==> src/rtl/player_cmd_sequencer.sv <==
// Keypad-to-engine command sequencer: debounces five keys, arbitrates directions,
// generates hold-to-repeat moves and cooled-down bombs on a valid/ready channel.
module player_cmd_sequencer #(
  parameter int DB_CYCLES     = 16,
  parameter int REPEAT_DELAY  = 50000,
  parameter int REPEAT_RATE   = 20000,
  parameter int BOMB_COOLDOWN = 100000,
  parameter int CNT_W         = 20
) (
  input  logic       clk,
  input  logic       resetn,
  input  logic       up,
  input  logic       down,
  input  logic       left,
  input  logic       right,
  input  logic       action,
  input  logic       enable,
  output logic       cmd_valid,
  output logic [2:0] cmd_code,
  input  logic       cmd_ready
);

  localparam logic [2:0] CODE_NONE  = 3'd0;
  localparam logic [2:0] CODE_UP    = 3'd1;
  localparam logic [2:0] CODE_DOWN  = 3'd2;
  localparam logic [2:0] CODE_LEFT  = 3'd3;
  localparam logic [2:0] CODE_RIGHT = 3'd4;
  localparam logic [2:0] CODE_BOMB  = 3'd5;

  localparam logic [CNT_W-1:0] CNT_ONE    = CNT_W'(1);
  localparam logic [CNT_W-1:0] DB_LAST    = CNT_W'(DB_CYCLES - 1);
  localparam logic [CNT_W-1:0] DELAY_LOAD = CNT_W'(REPEAT_DELAY - 1);
  localparam logic [CNT_W-1:0] RATE_LOAD  = CNT_W'(REPEAT_RATE - 1);
  localparam logic [CNT_W-1:0] COOL_LOAD  = CNT_W'(BOMB_COOLDOWN);

  localparam int NKEYS   = 5;
  localparam int KEY_ACT = 4;

  typedef enum logic [1:0] {
    IDLE  = 2'd0,
    DELAY = 2'd1,
    RPT   = 2'd2
  } move_state_t;

  logic [NKEYS-1:0] key_raw;
  logic [NKEYS-1:0] key_db_q, key_db_d;
  logic [CNT_W-1:0] db_cnt_q [NKEYS];
  logic [CNT_W-1:0] db_cnt_d [NKEYS];

  logic [2:0]       sel_dir;

  move_state_t      state_q, state_d;
  logic [CNT_W-1:0] timer_q, timer_d;
  logic [2:0]       move_code_q, move_code_d;
  logic             move_issue;

  logic             action_prev_q, action_prev_d;
  logic             bomb_req;
  logic [CNT_W-1:0] cooldown_q, cooldown_d;

  logic             move_pend_q, move_pend_d;
  logic             bomb_pend_q, bomb_pend_d;
  logic             cmd_valid_q, cmd_valid_d;
  logic [2:0]       cmd_code_q, cmd_code_d;
  logic             out_load;

  assign key_raw = {action, right, left, down, up};

  // A key only flips after its raw level has disagreed for DB_CYCLES straight cycles.
  always_comb begin
    key_db_d = key_db_q;
    for (int i = 0; i < NKEYS; i++) begin
      db_cnt_d[i] = '0;
      if (key_raw[i] != key_db_q[i]) begin
        if (db_cnt_q[i] == DB_LAST) begin
          key_db_d[i] = key_raw[i];
        end else begin
          db_cnt_d[i] = db_cnt_q[i] + CNT_ONE;
        end
      end
    end
  end

  always_ff @(posedge clk or negedge resetn) begin
    if (!resetn) begin
      key_db_q <= '0;
      for (int i = 0; i < NKEYS; i++) begin
        db_cnt_q[i] <= '0;
      end
    end else begin
      key_db_q <= key_db_d;
      for (int i = 0; i < NKEYS; i++) begin
        db_cnt_q[i] <= db_cnt_d[i];
      end
    end
  end

  always_comb begin
    sel_dir = CODE_NONE;
    if (key_db_q[0]) begin
      sel_dir = CODE_UP;
    end else if (key_db_q[1]) begin
      sel_dir = CODE_DOWN;
    end else if (key_db_q[2]) begin
      sel_dir = CODE_LEFT;
    end else if (key_db_q[3]) begin
      sel_dir = CODE_RIGHT;
    end
  end

  // move_code_q doubles as the latched direction the repeat timer belongs to.
  always_comb begin
    state_d     = state_q;
    timer_d     = timer_q;
    move_code_d = move_code_q;
    move_issue  = 1'b0;
    case (state_q)
      IDLE: begin
        if (enable && (sel_dir != CODE_NONE)) begin
          move_issue  = 1'b1;
          move_code_d = sel_dir;
          timer_d     = DELAY_LOAD;
          state_d     = DELAY;
        end
      end
      DELAY, RPT: begin
        if (!enable || (sel_dir != move_code_q)) begin
          state_d = IDLE;
        end else if (timer_q == '0) begin
          move_issue  = 1'b1;
          move_code_d = sel_dir;
          timer_d     = RATE_LOAD;
          state_d     = RPT;
        end else begin
          timer_d = timer_q - CNT_ONE;
        end
      end
      default: begin
        state_d = IDLE;
      end
    endcase
  end

  always_ff @(posedge clk or negedge resetn) begin
    if (!resetn) begin
      state_q     <= IDLE;
      timer_q     <= '0;
      move_code_q <= CODE_NONE;
    end else begin
      state_q     <= state_d;
      timer_q     <= timer_d;
      move_code_q <= move_code_d;
    end
  end

  // Edges arriving while the cooldown runs are dropped rather than queued.
  always_comb begin
    action_prev_d = key_db_q[KEY_ACT];
    bomb_req      = key_db_q[KEY_ACT] && !action_prev_q && enable && (cooldown_q == '0);
    cooldown_d    = cooldown_q;
    if (cmd_valid_q && cmd_ready && (cmd_code_q == CODE_BOMB)) begin
      cooldown_d = COOL_LOAD;
    end else if (cooldown_q != '0) begin
      cooldown_d = cooldown_q - CNT_ONE;
    end
  end

  always_ff @(posedge clk or negedge resetn) begin
    if (!resetn) begin
      action_prev_q <= 1'b0;
      cooldown_q    <= '0;
    end else begin
      action_prev_q <= action_prev_d;
      cooldown_q    <= cooldown_d;
    end
  end

  // Setting a flag wins over clearing it on load, so a same-cycle issue shows up next cycle.
  always_comb begin
    out_load    = !cmd_valid_q || cmd_ready;
    cmd_valid_d = cmd_valid_q;
    cmd_code_d  = cmd_code_q;
    bomb_pend_d = bomb_pend_q;
    move_pend_d = move_pend_q;
    if (out_load) begin
      if (bomb_pend_q && enable) begin
        cmd_valid_d = 1'b1;
        cmd_code_d  = CODE_BOMB;
        bomb_pend_d = 1'b0;
      end else if (move_pend_q && enable) begin
        cmd_valid_d = 1'b1;
        cmd_code_d  = move_code_q;
        move_pend_d = 1'b0;
      end else begin
        cmd_valid_d = 1'b0;
        cmd_code_d  = CODE_NONE;
      end
    end
    if (bomb_req) begin
      bomb_pend_d = 1'b1;
    end
    if (move_issue) begin
      move_pend_d = 1'b1;
    end
    if (!enable) begin
      bomb_pend_d = 1'b0;
      move_pend_d = 1'b0;
    end
  end

  always_ff @(posedge clk or negedge resetn) begin
    if (!resetn) begin
      cmd_valid_q <= 1'b0;
      cmd_code_q  <= CODE_NONE;
      bomb_pend_q <= 1'b0;
      move_pend_q <= 1'b0;
    end else begin
      cmd_valid_q <= cmd_valid_d;
      cmd_code_q  <= cmd_code_d;
      bomb_pend_q <= bomb_pend_d;
      move_pend_q <= move_pend_d;
    end
  end

  assign cmd_valid = cmd_valid_q;
  assign cmd_code  = cmd_code_q;

endmodule

==> config.mk <==
export PLATFORM = ihp-sg13g2
export DESIGN_NAME = player_cmd_sequencer
export DESIGN_NICKNAME = d
export VERILOG_FILES = /design/src/rtl/player_cmd_sequencer.sv
export SDC_FILE = /design/constraint.sdc
export NUM_CORES = 1
export LEC_CHECK = 0
export ABC_AREA = 1
export ABC_CLOCK_PERIOD_IN_PS = 2300
export BUFFER_PORTS_ARGS = -buffer_cell sg13g2_buf_2
export CAP_MARGIN = 20
export CORE_ASPECT_RATIO = 0.75
export CORE_UTILIZATION = 61
export CTS_BUF_LIST = sg13g2_buf_16
export DETAILED_ROUTE_END_ITERATION = 8
export PLACE_DENSITY_LB_ADDON = 0.25
export REMOVE_ABC_BUFFERS = 1
export SLEW_MARGIN = 30
export SYNTH_ARGS = -nofsm -noshare
export SYNTH_HDL_FRONTEND = slang
export SYNTH_SLANG_ARGS = --single-unit
export TNS_END_PERCENT = 50
==> constraint.sdc <==
create_clock -name clk -period 2.3 [get_ports clk]
set_input_delay 0.46 -clock clk [delete_from_list [all_inputs] [get_ports clk]]
set_output_delay 0.46 -clock clk [all_outputs]
set_load 0.02 [all_outputs]
==> results of run 1 <==
-- path summary, 6_finish.rpt --
check / from / cells after the start / slack (ps) / end
max: timer_q[0] / 14 / 200 / state_q[1]
min: key_db_q[4] / 0 / 220 / action_prev_q
max reg2reg: timer_q[0] / 14 / 200 / state_q[1]
min reg2reg: key_db_q[4] / 0 / 220 / action_prev_q
max in group asynchronous: resetn / 4 / 1160 / timer_q[12]
min in group asynchronous: resetn / 1 / 450 / move_code_q[0]
-- report_power, final --
part           internal, W  switching, W  total (W)
Combinational     0.000165      0.000315   0.000481
Clock              0.00309       0.00107    0.00415
Sequential         0.00390     0.0000841    0.00398
Total              0.00715       0.00146    0.00861
-- through the flow --
stage | setup WS, ps | std cells | hold slack, ps | TNS (ps) | utilization
6_report | 199 | 941 | 222 | 0 | 0.753
5_1_grt | -22.0 | 941 | 231 | -30.5 | 0.753
4_1_cts | 139 | 934 | 222 | 0 | 0.751
3_5_place_dp | 173 | 882 | 219 | 0 | 0.646
3_3_place_gp | 305 | 882 | 221 | 0 | 0.646
2_1_floorplan | 446 | 827 | 210 | 0 | -
-- cell usage after synthesis, types with 4 or more instances --
cell,number,share of area
inv_1,132,0.053
a21oi_1,10,0.0067
nor3_2,24,0.029
nand3b_1,4,0.0037
a22oi_1,7,0.0056
and2_1,5,0.0033
nand2b_1,6,0.0040
nand2_2,13,0.010
nand4_1,18,0.014
nor4_1,16,0.013
nor2_2,7,0.0056
buf_1,11,0.0059
xnor2_1,14,0.015
xor2_1,12,0.013
nor2b_1,28,0.019
nand3_1,27,0.018
nor2_1,125,0.067
nand2_1,71,0.038
dfrbpq_1,157,0.57
o21ai_1,43,0.029
nor3_1,100,0.067
-- kinds of logic after synthesis --
logic type	Yosys count
and+or+nand+nor	448
DFF	157
buffers and inverters	147
AOI/OAI and AO/OA	61
xor gates and xnor gates	26
muxes	3
-- layout by cell type, fill, tap and decap left out --
cell type,netlist,layout
dfrbpq_1,157,157
inv_1,132,135
nor2_1,125,125
nor3_1,100,100
nand2_1,71,71
buf_16,0,49
buf_1,11,47
o21ai_1,43,43
nor2b_1,28,28
nand3_1,27,27
nor3_2,24,24
nand4_1,18,18
nor4_1,16,16
buf_2,1,15
xnor2_1,14,14
nand2_2,13,13
xor2_1,12,12
a21oi_1,10,10
nor2_2,7,7
a22oi_1,7,7
nand2b_1,6,6
and2_1,5,5
nand3b_1,4,4
mux2_1,3,3
and3_1,2,2
nor2b_2,1,1
a21o_1,1,1
nor4_2,1,1
-- worst max-delay path, cell delays in order (launching register included) --
cell	delay (ps)
dfrbpq_1	200
nor3_2	150
nand3_1	180
nor2_2	120
nand2_2	90
nor2_2	90
nand2_2	70
nor2_2	70
nand3_1	200
nor3_2	220
nand4_1	190
buf_1	170
nand2_2	90
a21oi_1	70
nor2b_1	70
-- registers in the layout (all words and copies together), names as in the netlist --
signal and cells:
db_cnt_q 100, cooldown_q 20, timer_q 20, key_db_q 5, cmd_code 3, move_code_q 3, state_q 2, action_prev_q 1
bomb_pend_q 1, cmd_valid 1, move_pend_q 1
-- cell type report --
class | count | area [sq um]
inverter | 132 | 719
fill | 825 | 5290
clock inverter | 3 | 16.3
multi-input combinational | 538 | 5020
timing repair buffer | 62 | 477
clock buffer | 49 | 2220
sequential | 157 | 7690
-- layer usage --
| layer | part of all wire | up-vias |
|---|---|---|
| Metal1 | - | 3063 |
| Metal2 | 0.56 | 2691 |
| Metal3 | 0.42 | 96 |
| Metal4 | 0.019 | 2 |
| Metal5 | 0.00070 | - |
==> metrics.yaml, run 1 <==
outcome: "finished, violations left"
violations: "fanout limit"
skew_ps: 5.12
ys.flop_type: "dfrbpq_1"
via_count: 5852
drt_wl_total_um: 21300
detailedRoute.firstIterationViolations: 250
cts_resized: 0
gr-usage-metal4: 0
clock_latency_ps: 280
numCtsBuffers: 49
drc: 0
dr.pass1.iters: 4
via_per_inst: 6.22
fin_nets: 949
worstPathRequired_ps: 2450
cts_hold_buf: 0
grt-ovfl-total: 0
htreeDepth: 5
cts.clk_slew.worst_paths_ps: 20
gp_congestion: 0.450
design_area_sq_um: 16100
grtUsagemetal2: 0.223
cts_sinks: 157
gr-usage-all-layers: 0.0872
wl_metal4_um: 396
grt_pass1_vias: 5997
grt_pass1_wl_um: 35700
die_y_um: 164
synthMuxAreaShare: 0.00401
wire_per_inst_um: 22.7
finalPower_w: 0.00861
wl_metal2_um: 12000
relSlewSlack: 0.890
dieArea_sq_um: 34000
synth_area_sq_um: 13600
cp-end-kind: "flop"
syn_area_per_cell_sq_um: 16.1
path_class: "flop to flop"
min_path_type: "flop to flop"
clockBufferDepth: 3
drv_slew: 0
insertedDiodeCount: 0
syn_inst: 842
drive_gt1_frac: 0.117
hold_viol_final: 0
fin_crit_sh: 0.914
syn2layout_area_growth_pct: 19.0
tap_cells: 0
cts_setup_buffers: 0
ioPinCount: 13
yosysWarnings: 1
synth-simple-area-share: 0.296
core_sq_um: 21400
final_antenna_net_count: 0
use_metal3: 0.136
period_minus_slack_ps: 2100
rsz0062_at_grt: "true"
rows: 33
p_leak_nw: 466
synth_xor_area_frac: 0.0278
fmax_mhz: 476
metal3_length_um: 8950
tightest_slew_ps: 277
synth_comb_area_leader: "simple AND/OR/NAND/NOR gates"
p_per_area_nw_per_um2: 533
ys_seq_elements: 157
grt_max_degree: 17
tritoncts: "built"
path_max_fanout: 6
antenna_found_initial: 0
initial_core_util: 0.633
synth_cell_type_count: 28
crit_path_start_kind: "flop"
arrival_ps: 2250
synth_compound_area_frac: 0.0420
fanout_violations: 1
finalSetupViolations: 0
yosysSeqAreaShare: 0.567
max-cap-violations: 0
root_buffer: "buf_16"
dpl.hpwl_um: 14900
grt-busiest-layer: "Metal2"
port_buffers: 12
vdd_drop_max_v: 0.00651
postPlaceCellArea_sq_um: 13900
die_width_um: 207
Note: power is estimated with default switching activity, not from simulation.
==> inputs of run 2 (changes only) <==
--- a/config.mk
+++ b/config.mk
@@ -13,7 +13,7 @@
 export CORE_UTILIZATION = 61
 export CTS_BUF_LIST = sg13g2_buf_16
 export DETAILED_ROUTE_END_ITERATION = 8
-export PLACE_DENSITY_LB_ADDON = 0.25
+export PLACE_DENSITY_LB_ADDON = 0.05
 export REMOVE_ABC_BUFFERS = 1
 export SLEW_MARGIN = 30
 export SYNTH_ARGS = -nofsm -noshare
==> metrics.yaml, run 2 (synthesized netlist as in run 1, its figures left out) <==
via_per_inst: 6.11
cts_hold_buf: 0
detailedRoute.firstIterationViolations: 222
min_path_type: "flop to flop"
p_switching_w: 0.00144
final_antenna_net_count: 0
antenna_found_initial: 0
path_class: "flop to flop"
dieArea_sq_um: 34000
slowest_delay_ps: 210
largest-register: "db_cnt_q"
dp_slack_ps: 175
drc: 0
p_leak_nw: 472
hold_depth: 0
port_buffers: 12
rsz0062_at_grt: "false"
root_buffer: "buf_16"
clock_latency_ps: 280
tightest_slew_ps: 246
cp-end-kind: "flop"
dr.pass1.iters: 6
worstPathRequired_ps: 2460
drive_gt1_frac: 0.120
syn2layout_area_growth_pct: 19.0
cts_resized: 0
drv_slew: 0
grt_pass1_wl_um: 34000
fin_crit_sh: 0.913
clockPowerShare: 0.482
cp_common_cell: "nor2_2"
grt-ovfl-total: 0
arrival_ps: 2260
initial_core_util: 0.633
die_y_um: 164
critical_path.slowest_cell: "dfrbpq_1"
gr-usage-all-layers: 0.0824
grt_pass1_vias: 5922
via_count: 5747
metal3_length_um: 8790
num-fill-cells: 809
tns_ps: 0
wl_metal2_um: 10800
final_cell_mix: "157 x dfrbpq_1, 135 x inv_1, 125 x nor2_1, 100 x nor3_1, 71 x nand2_1"
wl_metal4_um: 416
insertedDiodeCount: 0
cts_setup_buffers: 0
path_max_fanout: 8
rows: 33
htreeDepth: 5
fmax_mhz: 476
grt_max_degree: 17
ioPinCount: 13
numCtsBuffers: 49
vdd_drop_max_v: 0.00679
relSlewSlack: 0.902
tritoncts: "built"
violations: "fanout limit"
cts.clk_slew.worst_paths_ps: 20
drt_wl_total_um: 20000
clockBufferDepth: 3
die_width_um: 207
regArea_sq_um: 7690
combPwrFrac: 0.055
finalSetupViolations: 0
crit_chain: "nor3_2 -> nand2_2 -> nor2_2 -> nand2_2 -> nor2_2 -> nand3_1 -> nor4_2 -> nand4_1 -> buf_2 -> nor3_2 -> nand2_1 -> nor2_2 -> buf_1 -> nor3_1"
hold_viol_final: 0
dpl.hpwl_um: 14100
cts_sinks: 157
sequentialPowerShare: 0.463
fanout_violations: 1
reg2reg_depth: 14
period_minus_slack_ps: 2100
skew_ps: 4.70
internal_power_w: 0.00715
layout_setup_ws_ps: 200
tap_cells: 0
outcome: "finished, violations left"
core_sq_um: 21400
final_common_cell: "dfrbpq_1"
top_regs: "db_cnt_q: 100 flops, cooldown_q: 20 flops, timer_q: 20 flops"
gp_congestion: 0.449
p_sw_frac: 0.168
crit_path_start_kind: "flop"
largest_reg_flops: 100
wire_per_inst_um: 21.2
p_per_area_nw_per_um2: 532
max-cap-violations: 0
multi_input_area_sq_um: 5020
fin_nets: 948
## run 2: path summary, 6_finish.rpt
| path | from | endpoint | slack, ps |
|---|---|---|---|
| hold / removal | key_db_q[4] | action_prev_q | 220 |
| max in group asynchronous | resetn | timer_q[3] | 1220 |
| hold reg to reg | key_db_q[4] | action_prev_q | 220 |
| min in group asynchronous | resetn | db_cnt_q[61] | 600 |
| setup / recovery | cooldown_q[0] | cooldown_q[0] | 200 |
| setup reg to reg | cooldown_q[0] | cooldown_q[0] | 200 |
## run 2: area by class of cell
| class | count | share of cell area |
|---|---|---|
| Inverter | 132 | 0.0445 |
| Timing Repair Buffer | 61 | 0.0294 |
| Multi-Input combinational cell | 538 | 0.311 |
| Clock inverter | 3 | 0.00101 |
| Clock buffer | 49 | 0.138 |
| Sequential cell | 157 | 0.476 |
## run 2: per-layer routing
metal / global-route usage / part of all wire
Metal5: 0 / 0
Metal4: 0 / 0.021
Metal3: 0.135 / 0.44
Metal2: 0.202 / 0.54
## run 2: critical path, delay by kind of cell, from the launching register on
family	cells	cell delay, ps
simple gates	12	1440
buf+inv	2	320
flops	1	210
## run 2: power by group through the flow
stage	Clock, W	Sequential [W]	Combinational, W
CTS	0.00418	0.00398	0.000472
global route	0.00430	0.00399	0.000535
global placement	0	0.00399	0.000448
floorplan	0	0.00399	0.000302
detailed placement	0	0.00400	0.000465
finish	0.00414	0.00398	0.000469
## run 2: stage by stage
stage / instance area [sq um] / total power [W] / hold slack [ps] / std cells / util
floorplan: 13400 / 0.00429 / 210 / 827 / -
global placement: 13800 / 0.00444 / 217 / 880 / 0.646
detailed placement: 13800 / 0.00447 / 224 / 880 / 0.646
CTS: 16100 / 0.00863 / 229 / 932 / 0.750
global route: 16100 / 0.00882 / 237 / 940 / 0.753
finish: 16100 / 0.00859 / 223 / 940 / 0.753
==> inputs of run 3 (changes only) <==
--- a/config.mk
+++ b/config.mk
@@ -9,7 +9,7 @@
 export ABC_CLOCK_PERIOD_IN_PS = 2300
 export BUFFER_PORTS_ARGS = -buffer_cell sg13g2_buf_2
 export CAP_MARGIN = 20
-export CORE_ASPECT_RATIO = 0.75
+export CORE_ASPECT_RATIO = 1.25
 export CORE_UTILIZATION = 61
 export CTS_BUF_LIST = sg13g2_buf_16
 export DETAILED_ROUTE_END_ITERATION = 8
==> metrics.yaml, run 3 (synthesized netlist as in run 1, its figures left out) <==
final_cell_mix: "157 x dfrbpq_1, 135 x inv_1, 125 x nor2_1, 100 x nor3_1, 71 x nand2_1"
metal3_length_um: 7630
period_minus_slack_ps: 2120
antenna_found_initial: 0
die_width_um: 168
core_sq_um: 21600
wire_per_inst_um: 21.2
top_layer: "Metal4"
cts.clk_slew.worst_paths_ps: 20
dpl.hpwl_um: 13800
detailedRoute.firstIterationViolations: 282
slowest_delay_ps: 280
tap_cells: 0
root_buffer: "buf_16"
p_per_area_nw_per_um2: 533
cp_common_cell: "nor2_2"
rsz0062_at_grt: "false"
via_count: 5722
largest_reg_flops: 100
dp_slack_ps: 212
insertedDiodeCount: 0
tns_ps: 0
initial_core_util: 0.628
skew_ps: 13.6
grt_pass1_vias: 5827
vdd_drop_max_v: 0.00504
outcome: "finished, violations left"
tightest_slew_ps: 417
crit_path_start_kind: "flop"
grt_pass1_wl_um: 34000
htreeDepth: 5
rows: 43
min_path_type: "flop to flop"
p_leak_nw: 470
via_per_inst: 6.12
final_antenna_net_count: 0
cts_hold_buf: 0
largest-register: "db_cnt_q"
drc: 0
num-fill-cells: 892
drt_wl_total_um: 19800
critical_path.slowest_cell: "nand4_1"
fanout_violations: 1
syn2layout_area_growth_pct: 18.7
die_y_um: 202
finalSetupViolations: 0
max-cap-violations: 0
path_max_fanout: 8
numCtsBuffers: 49
relSlewSlack: 0.834
layout_setup_ws_ps: 180
worstPathRequired_ps: 2450
hold_viol_final: 0
dieArea_sq_um: 34000
dp.cells: 881
cts_sinks: 157
gr-usage-all-layers: 0.0818
fin_nets: 943
top_regs: "db_cnt_q: 100 flops, cooldown_q: 20 flops, timer_q: 20 flops"
wl_metal2_um: 11600
fmax_mhz: 472
clock_latency_ps: 290
instances_no_fill: 935
cp-end-kind: "flop"
clockBufferDepth: 3
arrival_ps: 2270
tritoncts: "built"
ioPinCount: 13
dr.pass1.iters: 5
drive_gt1_frac: 0.118
path_class: "flop to flop"
port_buffers: 12
final_util: 0.745
grt-ovfl-total: 0
violations: "fanout limit"
crit_chain: "nor3_2 -> nand2_2 -> nor2_2 -> nand2_2 -> nor2_2 -> nand3_1 -> nor4_2 -> nand4_1 -> nor3_2 -> nand2_1 -> nor2_2 -> buf_1 -> nor3_1"
grt_max_degree: 17
wl_metal4_um: 523
final_common_cell: "dfrbpq_1"
fin_crit_sh: 0.922
drv_slew: 0
gp_congestion: 0.456
-- run 3: per-stage QoR --
| step | cell area (sq um) | hold slack, ps | power (W) |
|---|---|---|---|
| after floorplan | 13400 | 210 | 0.00429 |
| after global placement | 13800 | 219 | 0.00443 |
| after detailed placement | 13800 | 224 | 0.00446 |
| after CTS | 16100 | 230 | 0.00863 |
| after global routing | 16100 | 235 | 0.00882 |
| final | 16100 | 229 | 0.00859 |
-- run 3: where the power goes --
part,internal [W],switching [W]
clock,0.00308,0.00106
sequential,0.00390,0.0000777
combinational,0.000163,0.000303
-- run 3: path summary, 6_finish.rpt --
check / slack (ps) / start / depth (start not counted) / end
setup / recovery: 180 / cooldown_q[0] / 13 / cooldown_q[3]
hold / removal: 230 / key_db_q[4] / 0 / action_prev_q
hold reg to reg: 230 / key_db_q[4] / 0 / action_prev_q
min in group asynchronous: 460 / resetn / 1 / db_cnt_q[34]
setup reg to reg: 180 / cooldown_q[0] / 13 / cooldown_q[3]
max in group asynchronous: 1140 / resetn / 4 / db_cnt_q[55]
-- run 3: cell type report --
class / instances / area, sq um / area share
Clock buffer: 49 / 2220 / 0.138
Clock inverter: 3 / 16.3 / 0.00101
Inverter: 132 / 719 / 0.0446
Multi-Input combinational cell: 538 / 5020 / 0.312
Sequential cell: 157 / 7690 / 0.478
Timing Repair Buffer: 56 / 434 / 0.0269
-- run 3: critical path, delay by kind of cell (launching register included) --
family	cells	cell delay (ps)
DFF	1	210
and+or+nand+nor	12	1620
buffers and inverters	1	170
-- run 3: routing by layer --
metal / vias up / track usage
Metal3: 100 / 0.113
Metal4: 0 / 0.00144
Metal1: 3067 / -
Metal5: - / 0
Metal2: 2555 / 0.224
-- run 3: timing repair --
item / CTS / global route
resized for setup: 0 / 0
setup buffers: 0 / 2
setup endpoints to repair: 0 / 3
